This run uses the ASAP7 PDK with modified .lib files. The gates' delay, capacitance and power values were changed, so the results differ from those of the original ASAP7. The other PDK files (.lef, .gds, wire RC) are unchanged.

`config.mk`:
```
export PLATFORM = asap7
export DESIGN_NAME = mips_instr_encoder
export DESIGN_NICKNAME = d
export VERILOG_FILES = /design/src/rtl/mips_instr_encoder.sv
export SDC_FILE = /design/constraint.sdc
export NUM_CORES = 1
export LEC_CHECK = 0
export BUFFER_PORTS_ARGS = -buffer_cell BUFx2_ASAP7_75t_R
export CAP_MARGIN = 30
export CORE_MARGIN = 3
export CORE_UTILIZATION = 55
export CORNER = TC
export DETAILED_ROUTE_END_ITERATION = 6
export HOLD_SLACK_MARGIN = 5.0
export PLACE_DENSITY_LB_ADDON = 0.3
export REMOVE_ABC_BUFFERS = 1
export SYNTH_ARGS = -nofsm -noshare
export SYNTH_HDL_FRONTEND = slang
export SYNTH_SLANG_ARGS = --single-unit
export TC_NLDM_LIB_FILES = /design/modified/asap7sc7p5t_AO_RVT_TT_nldm_211120.lib /design/modified/asap7sc7p5t_INVBUF_RVT_TT_nldm_220122.lib /design/modified/asap7sc7p5t_OA_RVT_TT_nldm_211120.lib /design/modified/asap7sc7p5t_SIMPLE_RVT_TT_nldm_211120.lib /design/modified/asap7sc7p5t_SEQ_RVT_TT_nldm_220123.lib
```
`constraint.sdc`:
```
# times in ps, capacitances in fF
create_clock -name clk -period 430 [get_ports clk]
set_input_delay 43 -clock clk [delete_from_list [all_inputs] [get_ports clk]]
set_output_delay 43 -clock clk [all_outputs]
set_load 10 [all_outputs]
```
`src/rtl/mips_instr_encoder.sv`:
```
// MIPS instruction encoder / program loader with sequential imem writes.
// Optional ZERO_DEST_CHECK_EN rejects writes whose destination is $zero.
module mips_instr_encoder #(
  parameter int ADDR_W = 6,
  parameter int DEPTH  = 64
) (
  input  logic              clk,
  input  logic              reset,
  input  logic              clear,
  input  logic              in_valid,
  output logic              in_ready,
  input  logic [3:0]        op_sel,
  input  logic [4:0]        rs,
  input  logic [4:0]        rt,
  input  logic [4:0]        rd,
  input  logic [15:0]       imm,
  input  logic [25:0]       target,
  output logic              instr_we,
  output logic [ADDR_W-1:0] instr_addr,
  output logic [31:0]       instr_word,
  output logic              full,
  output logic              illegal
);

  typedef enum logic [1:0] {
    S_IDLE,
    S_ENCODE,
    S_WRITE,
    S_FULL
  } state_t;

  localparam logic [ADDR_W-1:0] LAST = ADDR_W'(DEPTH - 1);

  state_t      state;
  state_t      nxt;
  logic        hs;
  logic        legal;
  logic [5:0]  fn;
  logic [5:0]  opc;
  logic [31:0] enc;

  assign hs = in_valid & in_ready;

  always_comb begin
    fn  = 6'h00;
    opc = 6'h00;
    enc = 32'h0;
    case (op_sel)
      4'd0: fn  = 6'h20;
      4'd1: fn  = 6'h22;
      4'd2: fn  = 6'h24;
      4'd3: fn  = 6'h25;
      4'd4: fn  = 6'h2a;
      4'd5: opc = 6'h23;
      4'd6: opc = 6'h2b;
      4'd7: opc = 6'h04;
      4'd8: opc = 6'h08;
      4'd9: opc = 6'h02;
      default: ;
    endcase
    if (op_sel <= 4'd4)
      enc = {6'h00, rs, rt, rd, 5'b0, fn};
    else if (op_sel == 4'd9)
      enc = {opc, target};
    else
      enc = {opc, rs, rt, imm};
  end

  always_comb begin
    legal = (op_sel <= 4'd9);
`ifdef ZERO_DEST_CHECK_EN
    if (op_sel <= 4'd4 && rd == 5'd0)
      legal = 1'b0;
    if ((op_sel == 4'd5 || op_sel == 4'd8) && rt == 5'd0)
      legal = 1'b0;
`endif
  end

  always_comb begin
    nxt = state;
    case (state)
      S_IDLE:   if (hs && legal) nxt = S_ENCODE;
      S_ENCODE: nxt = S_WRITE;
      S_WRITE:  nxt = (instr_addr == LAST) ? S_FULL : S_IDLE;
      S_FULL:   nxt = S_FULL;
      default:  nxt = S_IDLE;
    endcase
    if (clear) nxt = S_IDLE;
  end

  always_ff @(posedge clk or posedge reset) begin
    if (reset) begin
      state      <= S_IDLE;
      instr_addr <= '0;
      instr_word <= 32'h0;
      illegal    <= 1'b0;
    end else begin
      state <= nxt;
      if (clear) begin
        instr_addr <= '0;
        illegal    <= 1'b0;
      end else begin
        if (state == S_IDLE && hs && !legal)
          illegal <= 1'b1;
        if (state == S_IDLE && hs && legal)
          instr_word <= enc;
        if (state == S_WRITE && instr_addr != LAST)
          instr_addr <= instr_addr + 1'b1;
      end
    end
  end

  // clear during ENCODE drops the in-flight word
  assign instr_we = (state == S_ENCODE) && !clear;
  assign in_ready = (state == S_IDLE);
  assign full     = (state == S_FULL);

endmodule

```
`asap7_excerpts/config.mk`:
```
# From asap7/config.mk (excerpt)
# The design's config.mk overrides what is set with ?=.
export DONT_USE_CELLS          = *x1p*_ASAP7* *xp*_ASAP7*
export DONT_USE_CELLS          += SDF* ICG*
export IO_PLACER_H             ?= M4
export IO_PLACER_V             ?= M5
export MIN_ROUTING_LAYER       ?= M2
export MIN_CLK_ROUTING_LAYER   ?= M4
export MAX_ROUTING_LAYER       ?= M7
```
`asap7_excerpts/tech.lef`:
```
# From asap7/lef/asap7_tech_1x_201209.lef (excerpt)
LAYER M2
  TYPE ROUTING ;
  DIRECTION HORIZONTAL ;
  WIDTH 0.018 ;
  PITCH 0.045 0.036 ;
END M2
LAYER M3
  TYPE ROUTING ;
  DIRECTION VERTICAL ;
  PITCH 0.036 ;
  WIDTH 0.018 ;
END M3
LAYER M4
  TYPE ROUTING ;
  DIRECTION HORIZONTAL ;
  PITCH 0.048 ;
  WIDTH 0.024 ;
END M4
LAYER M5
  TYPE ROUTING ;
  DIRECTION VERTICAL ;
  PITCH 0.048 ;
  WIDTH 0.024 ;
END M5
LAYER M6
  TYPE ROUTING ;
  DIRECTION HORIZONTAL ;
  PITCH 0.064 ;
  WIDTH 0.032 ;
END M6
LAYER M7
  TYPE ROUTING ;
  DIRECTION VERTICAL ;
  PITCH 0.064 ;
  WIDTH 0.032 ;
  TYPE ROUTING ;
  DIRECTION VERTICAL ;
END M7
# From asap7/lef/asap7sc7p5t_28_R_1x_220121a.lef (excerpt)
SITE asap7sc7p5t
  CLASS CORE ;
  SIZE 0.054 BY 0.270 ;
END asap7sc7p5t
```
`asap7_excerpts/setRC.tcl`:
```
# From asap7/setRC.tcl (excerpt)
# kohm/um and fF/um, for estimates until the routed wires are extracted.
set_layer_rc -layer M2 -resistance 4.62311E-02 -capacitance 1.84542E-01
set_layer_rc -layer M3 -resistance 3.63251E-02 -capacitance 1.53955E-01
set_layer_rc -layer M4 -resistance 2.03083E-02 -capacitance 1.89434E-01
set_layer_rc -layer M5 -resistance 1.93005E-02 -capacitance 1.71593E-01
set_layer_rc -layer M6 -resistance 1.18619E-02 -capacitance 1.76146E-01
set_layer_rc -layer M7 -resistance 1.25311E-02 -capacitance 1.47030E-01
set_wire_rc -signal -resistance 3.23151E-02 -capacitance 1.73323E-01
set_wire_rc -clock -resistance 5.13971E-02 -capacitance 1.44549E-01
```
`asap7_excerpts/modified/cells.lib`:
```
/* Modified .lib (not the original ASAP7 values) */
/* An excerpt, not the whole library; the values are the modified ones that the flow read. It holds,
   for a selection of cell families, the type with the most instances after synthesis. It also
   covers part of the worst setup path after synthesis. Delay tables are given for some arcs of that
   path, cut to the rows and columns near its slews and loads. Where several tables fit an arc's
   edges, the slowest sets its delay; tables that set no delay on this path are left out. The other
   tables are samples, cut to their first index points. Units and nominal conditions, the same in
   each file, are given once. Other cells, attributes and tables are omitted. */
/* /design/modified/asap7sc7p5t_AO_RVT_TT_nldm_211120.lib (modified) */
library (asap7sc7p5t_AO_RVT_TT_nldm_211120) {
  delay_model : table_lookup;
  capacitive_load_unit (1,ff);
  leakage_power_unit : "1pW";
  time_unit : "1ps";
  voltage_unit : "1V";
  nom_voltage : 0.7;
  lu_table_template (delay_template_7x7_x1) {
    variable_1 : input_net_transition;
    variable_2 : total_output_net_capacitance;
  }
  cell (AO21x1_ASAP7_75t_R) {
    area : 0.08748;
    leakage_power () {
      value : 169.866;
    }
    pin (Y) {
      direction : output;
      function : "(A1 * A2) + (B)";
      max_capacitance : 46.08;
    }
    pin (A1) {
      direction : input;
      capacitance : 0.494862;
      rise_capacitance : 0.494862;
      fall_capacitance : 0.487256;
    }
    pin (A2) {
      direction : input;
      capacitance : 0.507318;
      rise_capacitance : 0.507318;
      fall_capacitance : 0.506953;
    }
    pin (B) {
      direction : input;
      capacitance : 0.507956;
      rise_capacitance : 0.502414;
      fall_capacitance : 0.507956;
    }
  }
  cell (AO221x1_ASAP7_75t_R) {
    area : 0.1458;
    pin (Y) {
      direction : output;
      function : "(A1 * A2) + (B1 * B2) + (C)";
      max_capacitance : 46.08;
      timing () {
        related_pin : "C";
        timing_sense : positive_unate;
        timing_type : combinational;
        when : "(A1 * !A2 * B1 * !B2)";
        cell_fall (delay_template_7x7_x1) {
          index_1 ("10, 20, 40");
          index_2 ("0.72, 1.44");
          values ( \
            "17.4274, 19.4787", \
            "18.828, 20.8887", \
            "21.5294, 23.588" \
          );
        }
      }
    }
    pin (A1) {
      direction : input;
      capacitance : 0.42;
      rise_capacitance : 0.41378;
      fall_capacitance : 0.42;
    }
    pin (A2) {
      direction : input;
      capacitance : 0.389469;
      rise_capacitance : 0.387499;
      fall_capacitance : 0.389469;
    }
    pin (B1) {
      direction : input;
      capacitance : 0.460874;
      rise_capacitance : 0.460704;
      fall_capacitance : 0.460874;
    }
    pin (B2) {
      direction : input;
      capacitance : 0.431609;
      rise_capacitance : 0.431609;
      fall_capacitance : 0.42667;
    }
    pin (C) {
      direction : input;
      capacitance : 0.428676;
      rise_capacitance : 0.422974;
      fall_capacitance : 0.428676;
    }
  }
}
/* /design/modified/asap7sc7p5t_INVBUF_RVT_TT_nldm_220122.lib (modified) */
library (asap7sc7p5t_INVBUF_RVT_TT_nldm_211120) {
  lu_table_template (delay_template_7x7_x1) {
    variable_1 : input_net_transition;
    variable_2 : total_output_net_capacitance;
  }
  power_lut_template (power_template_7x7_x1) {
    variable_1 : input_transition_time;
    variable_2 : total_output_net_capacitance;
  }
  cell (BUFx2_ASAP7_75t_R) {
    area : 0.0729;
    leakage_power () {
      value : 170.532;
    }
    pin (Y) {
      direction : output;
      function : "A";
      max_capacitance : 92.16;
      timing () {
        related_pin : "A";
        timing_sense : positive_unate;
        timing_type : combinational;
        cell_fall (delay_template_7x7_x1) {
          index_1 ("5, 10, 20");
          index_2 ("2.88, 5.76, 11.52");
          values ( \
            "15.4927, 19.282, 26.2503", \
            "16.7218, 20.5114, 27.4801", \
            "19.3098, 23.0512, 30.0933" \
          );
        }
      }
    }
    pin (A) {
      direction : input;
      capacitance : 0.45948;
      rise_capacitance : 0.45948;
      fall_capacitance : 0.459438;
    }
  }
  cell (INVx1_ASAP7_75t_R) {
    area : 0.04374;
    leakage_power () {
      value : 41.9502;
    }
    pin (Y) {
      direction : output;
      function : "!A";
      max_capacitance : 46.08;
      timing () {
        related_pin : "A";
        timing_sense : negative_unate;
        timing_type : combinational;
        cell_rise (delay_template_7x7_x1) {
          index_1 ("5, 10");
          index_2 ("0.72, 1.44");
          values ( \
            "4.97315, 7.0857", \
            "6.26354, 8.36345" \
          );
        }
      }
      internal_power () {
        related_pin : "A";
        rise_power (power_template_7x7_x1) {
          index_1 ("5, 10");
          index_2 ("0.72, 1.44");
          values ( \
            "0.204248, 0.209592", \
            "0.195278, 0.20032" \
          );
        }
      }
    }
    pin (A) {
      direction : input;
      capacitance : 0.663323;
      rise_capacitance : 0.663323;
      fall_capacitance : 0.663022;
    }
  }
}
/* /design/modified/asap7sc7p5t_OA_RVT_TT_nldm_211120.lib (modified) */
library (asap7sc7p5t_OA_RVT_TT_nldm_211120) {
  lu_table_template (delay_template_7x7_x1) {
    variable_1 : input_net_transition;
    variable_2 : total_output_net_capacitance;
  }
  power_lut_template (power_template_7x7_x1) {
    variable_1 : input_transition_time;
    variable_2 : total_output_net_capacitance;
  }
  cell (OA21x2_ASAP7_75t_R) {
    area : 0.10206;
    leakage_power () {
      value : 131.588;
    }
    pin (Y) {
      direction : output;
      function : "(A1 * B) + (A2 * B)";
      max_capacitance : 92.16;
      timing () {
        related_pin : "B";
        timing_sense : positive_unate;
        timing_type : combinational;
        when : "(A1 * !A2)";
        cell_fall (delay_template_7x7_x1) {
          index_1 ("10, 20");
          index_2 ("1.44, 2.88");
          values ( \
            "10.8519, 12.5831", \
            "12.9383, 14.6696" \
          );
        }
      }
      internal_power () {
        related_pin : "B";
        when : "(!A1 * A2)";
        rise_power (power_template_7x7_x1) {
          index_1 ("5, 10, 20");
          index_2 ("1.44, 2.88");
          values ( \
            "0.166483, 0.174528", \
            "0.162934, 0.170736", \
            "0.158923, 0.162535" \
          );
        }
      }
    }
    pin (A1) {
      direction : input;
      capacitance : 0.432654;
      rise_capacitance : 0.426773;
      fall_capacitance : 0.432654;
    }
    pin (A2) {
      direction : input;
      capacitance : 0.456215;
      rise_capacitance : 0.455461;
      fall_capacitance : 0.456215;
    }
    pin (B) {
      direction : input;
      capacitance : 0.44667;
      rise_capacitance : 0.44667;
      fall_capacitance : 0.440787;
    }
  }
}
/* /design/modified/asap7sc7p5t_SIMPLE_RVT_TT_nldm_211120.lib (modified) */
library (asap7sc7p5t_SIMPLE_RVT_TT_nldm_211120) {
  lu_table_template (delay_template_7x7_x1) {
    variable_1 : input_net_transition;
    variable_2 : total_output_net_capacitance;
  }
  cell (AND3x1_ASAP7_75t_R) {
    area : 0.08748;
    leakage_power () {
      value : 123.935;
    }
    pin (Y) {
      direction : output;
      function : "(A * B * C)";
      max_capacitance : 46.08;
      timing () {
        related_pin : "A";
        timing_sense : positive_unate;
        timing_type : combinational;
        cell_rise (delay_template_7x7_x1) {
          index_1 ("5, 10, 20");
          index_2 ("0.72, 1.44");
          values ( \
            "12.4848, 14.6408", \
            "13.2234, 15.4064", \
            "14.8571, 16.9773" \
          );
        }
      }
    }
    pin (A) {
      direction : input;
      capacitance : 0.666423;
      rise_capacitance : 0.665685;
      fall_capacitance : 0.666423;
    }
    pin (B) {
      direction : input;
      capacitance : 0.624907;
      rise_capacitance : 0.624907;
      fall_capacitance : 0.611444;
    }
    pin (C) {
      direction : input;
      capacitance : 0.624088;
      rise_capacitance : 0.624088;
      fall_capacitance : 0.609383;
    }
  }
  cell (NAND2x1_ASAP7_75t_R) {
    area : 0.08748;
    leakage_power () {
      value : 72.9884;
    }
    pin (Y) {
      direction : output;
      function : "(!A) + (!B)";
      max_capacitance : 46.08;
      timing () {
        related_pin : "A";
        timing_sense : negative_unate;
        timing_type : combinational;
        cell_rise (delay_template_7x7_x1) {
          index_1 ("5, 10, 20");
          index_2 ("0.72, 1.44");
          values ( \
            "5.91495, 7.60454", \
            "6.89272, 8.63778", \
            "8.9779, 10.6901" \
          );
        }
      }
    }
    pin (A) {
      direction : input;
      capacitance : 0.762441;
      rise_capacitance : 0.762441;
      fall_capacitance : 0.734558;
    }
    pin (B) {
      direction : input;
      capacitance : 0.762555;
      rise_capacitance : 0.761409;
      fall_capacitance : 0.762555;
    }
  }
  cell (NOR2x1_ASAP7_75t_R) {
    area : 0.08748;
    leakage_power () {
      value : 61.5471;
    }
    pin (Y) {
      direction : output;
      function : "(!A * !B)";
      max_capacitance : 46.08;
      timing () {
        related_pin : "A";
        timing_sense : negative_unate;
        timing_type : combinational;
        cell_rise (delay_template_7x7_x1) {
          index_1 ("5, 10, 20");
          index_2 ("0.72, 1.44");
          values ( \
            "5.22283, 6.80169", \
            "6.06898, 7.66029", \
            "7.41241, 9.18313" \
          );
        }
      }
    }
    pin (A) {
      direction : input;
      capacitance : 1.07146;
      rise_capacitance : 1.03121;
      fall_capacitance : 1.07146;
    }
    pin (B) {
      direction : input;
      capacitance : 1.08838;
      rise_capacitance : 1.08838;
      fall_capacitance : 1.08574;
    }
  }
  cell (OR3x1_ASAP7_75t_R) {
    area : 0.08748;
    leakage_power () {
      value : 87.92;
    }
    pin (Y) {
      direction : output;
      function : "(A) + (B) + (C)";
      max_capacitance : 46.08;
    }
    pin (A) {
      direction : input;
      capacitance : 0.668405;
      rise_capacitance : 0.668405;
      fall_capacitance : 0.666036;
    }
    pin (B) {
      direction : input;
      capacitance : 0.62496;
      rise_capacitance : 0.61217;
      fall_capacitance : 0.62496;
    }
    pin (C) {
      direction : input;
      capacitance : 0.625283;
      rise_capacitance : 0.611299;
      fall_capacitance : 0.625283;
    }
  }
  cell (OR5x1_ASAP7_75t_R) {
    area : 0.11664;
    pin (Y) {
      direction : output;
      function : "(A) + (B) + (C) + (D) + (E)";
      max_capacitance : 46.08;
      timing () {
        related_pin : "E";
        timing_sense : positive_unate;
        timing_type : combinational;
        cell_fall (delay_template_7x7_x1) {
          index_1 ("5, 10");
          index_2 ("2.88, 5.76");
          values ( \
            "59.519, 71.859", \
            "60.6704, 73.006" \
          );
        }
      }
    }
    pin (A) {
      direction : input;
      capacitance : 0.583827;
      rise_capacitance : 0.583827;
      fall_capacitance : 0.582286;
    }
    pin (B) {
      direction : input;
      capacitance : 0.530724;
      rise_capacitance : 0.517716;
      fall_capacitance : 0.530724;
    }
    pin (C) {
      direction : input;
      capacitance : 0.528847;
      rise_capacitance : 0.515466;
      fall_capacitance : 0.528847;
    }
    pin (D) {
      direction : input;
      capacitance : 0.529559;
      rise_capacitance : 0.516456;
      fall_capacitance : 0.529559;
    }
    pin (E) {
      direction : input;
      capacitance : 0.571717;
      rise_capacitance : 0.557665;
      fall_capacitance : 0.571717;
    }
  }
  cell (TIEHIx1_ASAP7_75t_R) {
    area : 0.04374;
    leakage_power () {
      value : 0.640088;
    }
    pin (H) {
      direction : output;
      function : "1";
    }
  }
  cell (XNOR2x2_ASAP7_75t_R) {
    area : 0.16038;
    leakage_power () {
      value : 196.326;
    }
    pin (Y) {
      direction : output;
      function : "(A * B) + (!A * !B)";
      max_capacitance : 92.16;
      timing () {
        related_pin : "A";
        timing_sense : positive_unate;
        timing_type : combinational;
        when : "B";
        cell_rise (delay_template_7x7_x1) {
          index_1 ("5, 10");
          index_2 ("1.44, 2.88");
          values ( \
            "13.183, 15.4078", \
            "13.8781, 16.1026" \
          );
        }
      }
    }
    pin (A) {
      direction : input;
      capacitance : 0.992108;
      rise_capacitance : 0.987761;
      fall_capacitance : 0.992108;
    }
    pin (B) {
      direction : input;
      capacitance : 0.959155;
      rise_capacitance : 0.959155;
      fall_capacitance : 0.852485;
    }
  }
}
/* /design/modified/asap7sc7p5t_SEQ_RVT_TT_nldm_220123.lib (modified) */
library (asap7sc7p5t_SEQ_RVT_TT_nldm_220123) {
  lu_table_template (delay_template_7x7) {
    variable_1 : input_net_transition;
    variable_2 : total_output_net_capacitance;
  }
  power_lut_template (passive_power_template_7x1) {
    variable_1 : input_transition_time;
  }
  cell (DFFASRHQNx1_ASAP7_75t_R) {
    area : 0.37908;
    leakage_power () {
      value : 323.182;
    }
    pin (QN) {
      direction : output;
      function : "IQN";
      max_capacitance : 46.08;
      timing () {
        related_pin : "CLK";
        timing_sense : non_unate;
        timing_type : rising_edge;
        cell_rise (delay_template_7x7) {
          index_1 ("5, 10");
          index_2 ("0.72, 1.44");
          values ( \
            "29.233, 32.1894", \
            "30.2161, 33.1715" \
          );
        }
      }
    }
    pin (CLK) {
      direction : input;
      capacitance : 0.356432;
      rise_capacitance : 0.356432;
      fall_capacitance : 0.355044;
      internal_power () {
        when : "(!D * !RESETN * !SETN * !QN)";
        rise_power (passive_power_template_7x1) {
          index_1 ("5, 10");
          values ( \
            "0.456594, 0.451625" \
          );
        }
      }
    }
    pin (D) {
      direction : input;
      capacitance : 0.432493;
      rise_capacitance : 0.432493;
      fall_capacitance : 0.430241;
    }
    pin (RESETN) {
      direction : input;
      capacitance : 0.569638;
      rise_capacitance : 0.569638;
      fall_capacitance : 0.567739;
    }
    pin (SETN) {
      direction : input;
      capacitance : 0.831176;
      rise_capacitance : 0.829475;
      fall_capacitance : 0.831176;
    }
    ff (IQN,IQNN) {
      clear : "!SETN";
      clocked_on : "CLK";
      next_state : "!D";
      preset : "!RESETN";
    }
  }
}
```
(results with the modified .lib)
The excerpt's cells in the synthesized netlist
instances and area
  cell                           count  area of all instances (um2)
  INVx1                          59     2.581
  DFFASRHQNx1                    39     14.784
  AO21x1                         28     2.449
  OA21x2                         27     2.756
  BUFx2                          25     1.822
  AND3x1                         16     1.400
  OR3x1                          16     1.400
  AO221x1                        10     1.458
  NOR2x1                         9      0.787
  NAND2x1                        8      0.700
  XNOR2x2                        1      0.160
  OR5x1                          1      0.117
  TIEHIx1                        1      0.044
  types not in the excerpt (17)  62     7.421
  total                          302    37.879

Worst setup path after synthesis, arc by arc
Ideal clock, no wire load.

start of the path
  path kind = in2reg
  input arrival = 43.0 ps

arcs
  cell     timing arc  edges         slew at the input (ps)  output load (fF)  cell delay (ps)
  BUFx2    A -> Y      fall -> fall  0.0                     4.68              16.6
  OA21x2   B -> Y      fall -> fall  14.5                    1.06              11.3
  OR5x1    E -> Y      fall -> fall  5.8                     3.31              61.5
  BUFx3    A -> Y      fall -> fall  35.6                    5.00              23.0
  AO221x1  C -> Y      fall -> fall  11.9                    0.86              18.1
  OAI22x1  B2 -> Y     fall -> rise  7.5                     0.43              6.8

end of the path
  arrival time = 180.5 ps
  required time = 418.7 ps
  setup slack = 238.2 ps

(results with the modified .lib)
==> results_dict.tcl <==
set metrics [dict create \
    rows 29 \
    setup-violations-final 0 \
    clock_skew_ps 3.29 \
    r2r-start "state[1]" \
    p_leak_nw 34.9 \
    critPathMaxFanout 25 \
    postRouteAntennaNets 0 \
    final_nets 488 \
    io_pins 107 \
    worst-setup-path-type "register to register" \
    hold_class "input pin to register" \
    cp-end-kind "register" \
    netlist-cell-type-count 30 \
    yosys.area_share.xor_xnor 0.00423 \
    slew_viol_final 0 \
    ys.flop_type "DFFASRHQNx1" \
    first_global_vias 3063 \
    drc 0 \
    netlist_area_um2 37.9 \
    fin_tns_setup_ps 0 \
    cts_tree "built" \
    arrival_ps 253 \
    syn_inst 302 \
    dr_total_vias 3264 \
    power.internal_w 0.000295 \
    relSlewSlack 0.387 \
    cts.sinks 39 \
    rsz0062_at_grt "false" \
    drt-initial-drc-count 96 \
    swShare 0.347 \
    dp_hpwl_um 858 \
    outcome "complete, no violations" \
    grt_pass1_wl_um 1600 \
    r2r-end "instr_word[12]" \
    drt-wirelength-per-cell_um 2.21 \
    p_comb_frac 0.399 \
    viasPerCell 6.77 \
    drive_above_1_share 0.384 \
    async_reset_ff_frac 1.00 \
    hold_viol_final 0 \
    postCtsHoldBufs 0 \
    die_w_um 14.3 \
    power_density_nw_per_um2 9510 \
    ctsLongestPathBuffers 2 \
    first_pass_iters 4 \
    die_h_um 14.3 \
    synth-seq-cells 39 \
    clk_pin_slew_ps 22 \
    max_freq_ghz 4.37 \
    core_um2 64.7 \
    synthSimpleGateAreaFrac 0.153 \
    yosysSeqAreaShare 0.390 \
    hold_depth 2 \
    synthAdderAreaFrac 0 \
    syn_to_final_growth_pct 25.2 \
    worstMarginPinSlew_ps 196 \
    place_congestion 0.554 \
    post_cts_resized 0 \
    layout_common_cells "110 x BUFx2, 59 x INVx1, 39 x DFFASRHQNx1, 39 x TIEHIx1, 28 x AO21x1" \
    clock-root-buffer "BUFx2" \
    switching_power_w 0.000156 \
    r2r_slack_ps 201 \
    port_buffers 105 \
    ys_warn_count 1 \
    start_kind "register" \
    synth-compound-area-share 0.323 \
    power_frac_seq 0.445 \
    worstHoldStart "clear" \
    overflow 0 \
    fin_util 0.733 \
    power_frac_clock 0.156 \
    worstPathRequired_ps 454 \
    die-area_um2 204 \
    ff2ff_path_depth 4 \
    routed_wl_um 1060 \
    whs_ps 21.7 \
    fillCellCount 376 \
    cts-htree-levels 2 \
    layout_commonest_cell "BUFx2" \
    irDropWorstVdd_uv 2330 \
    drv_cap 0 \
    clock_latency_ps 35 \
    start_util 0.586 \
    cts_setup_buffers 0 \
    n_antenna_cell 0 \
    finalCriticalPeriod_ps 229 \
    numCtsBuffers 5 \
    hold_path_end "instr_addr[5]" \
    grtUsageTotal 0.0601 \
    grt_start_max_net_pins 40 \
    finalCritPeriodShare 0.532 \
    syn_avg_cell_area_um2 0.125 \
    synth_comb_area_leader "compound AO/OA/AOI/OAI gates" \
]
==> area by class of cell <==
type / count / area [um^2] / area share
multi-input cells: 173 / 18.2 / 0.383
flip-flops and latches: 39 / 14.8 / 0.312
repair buffers: 105 / 7.65 / 0.161
inverters: 59 / 2.58 / 0.0544
tie cells: 40 / 1.75 / 0.0369
well taps: 58 / 1.69 / 0.0357
clock buffers: 7 / 0.744 / 0.0157
clock inverters: 1 / 0.0583 / 0.00123
==> registers in the layout, indices dropped and copies added (netlist names) <==
signal	cells
instr_addr	6
state	2
illegal	1
instr_word	30
==> cells in the mapped netlist (all sizes together) (2+ instances only) <==
library cell	n	area, um^2
INV	59	2.58
DFFASRHQN	39	14.8
BUF	29	2.26
AO21	28	2.45
OA21	27	2.76
AND3	16	1.40
OR3	16	1.40
OAI22	12	1.75
AO221	10	1.46
NOR2	9	0.787
NAND2	8	0.700
OA211	8	0.933
OAI21	7	0.816
AND2	6	0.525
AOI21	6	0.700
OR2	5	0.437
AO32	3	0.350
OR4	3	0.306
AOI211	2	0.350
OA22	2	0.292
==> how the worst max path moves through the flow <==
| stage | from | to | slack, ps | depth (start not counted) |
|---|---|---|---|---|
| 2_1_floorplan | op_sel[2] | instr_word[11] | 223 | 4 |
| 3_3_place_gp | op_sel[1] | instr_word[11] | 171 | 5 |
| 3_5_place_dp | op_sel[1] | instr_word[15] | 169 | 5 |
| 4_1_cts | state[1] | instr_word[15] | 200 | 4 |
| 5_1_grt | state[1] | instr_word[13] | 193 | 4 |
| 6_report | state[1] | instr_word[12] | 201 | 4 |
==> power by group through the flow <==
stage                     clock (W)  combinational, W  sequential (W)
after global routing      0.0000741          0.000187        0.000202
after floorplan                   0          0.000129        0.000203
after CTS                 0.0000708          0.000182        0.000201
final                     0.0000705          0.000180        0.000201
after global placement            0          0.000180        0.000205
after detailed placement          0          0.000182        0.000205
==> logic make-up after synthesis <==
| kind of cell | count (synthesis) |
|---|---|
| AND/OR/NAND/NOR | 65 |
| other | 2 |
| AO/OA/AOI/OAI | 107 |
| XOR/XNOR | 1 |
| buffers and inverters | 88 |
| flip-flops | 39 |
==> through the flow <==
| stage | std cells | instance area, um^2 | power (W) | setup WS, ps |
|---|---|---|---|---|
| after floorplan | 311 | 37.3 | 0.000333 | 223 |
| after global placement | 474 | 46.6 | 0.000385 | 171 |
| after detailed placement | 474 | 46.6 | 0.000386 | 169 |
| after CTS | 482 | 47.4 | 0.000453 | 200 |
| after global routing | 482 | 47.4 | 0.000462 | 193 |
| final | 482 | 47.4 | 0.000451 | 201 |
==> per-layer routing <==
layer,vias to the layer above,track usage,wire (um)
M7,-,0,0
M2,1712,0.105,323
M3,252,0.109,460
M5,4,0.0431,125
M4,76,0.0413,154
M1,1220,-,-
M6,0,0,0
==> critical path, stage by stage (launching register included) <==
cell	delay [ps]
DFFASRHQNx1	48
INVx1	14
OR5x1	112
AO221x1	32
OAI22x1	7
Power figures use the tool's default switching activity.
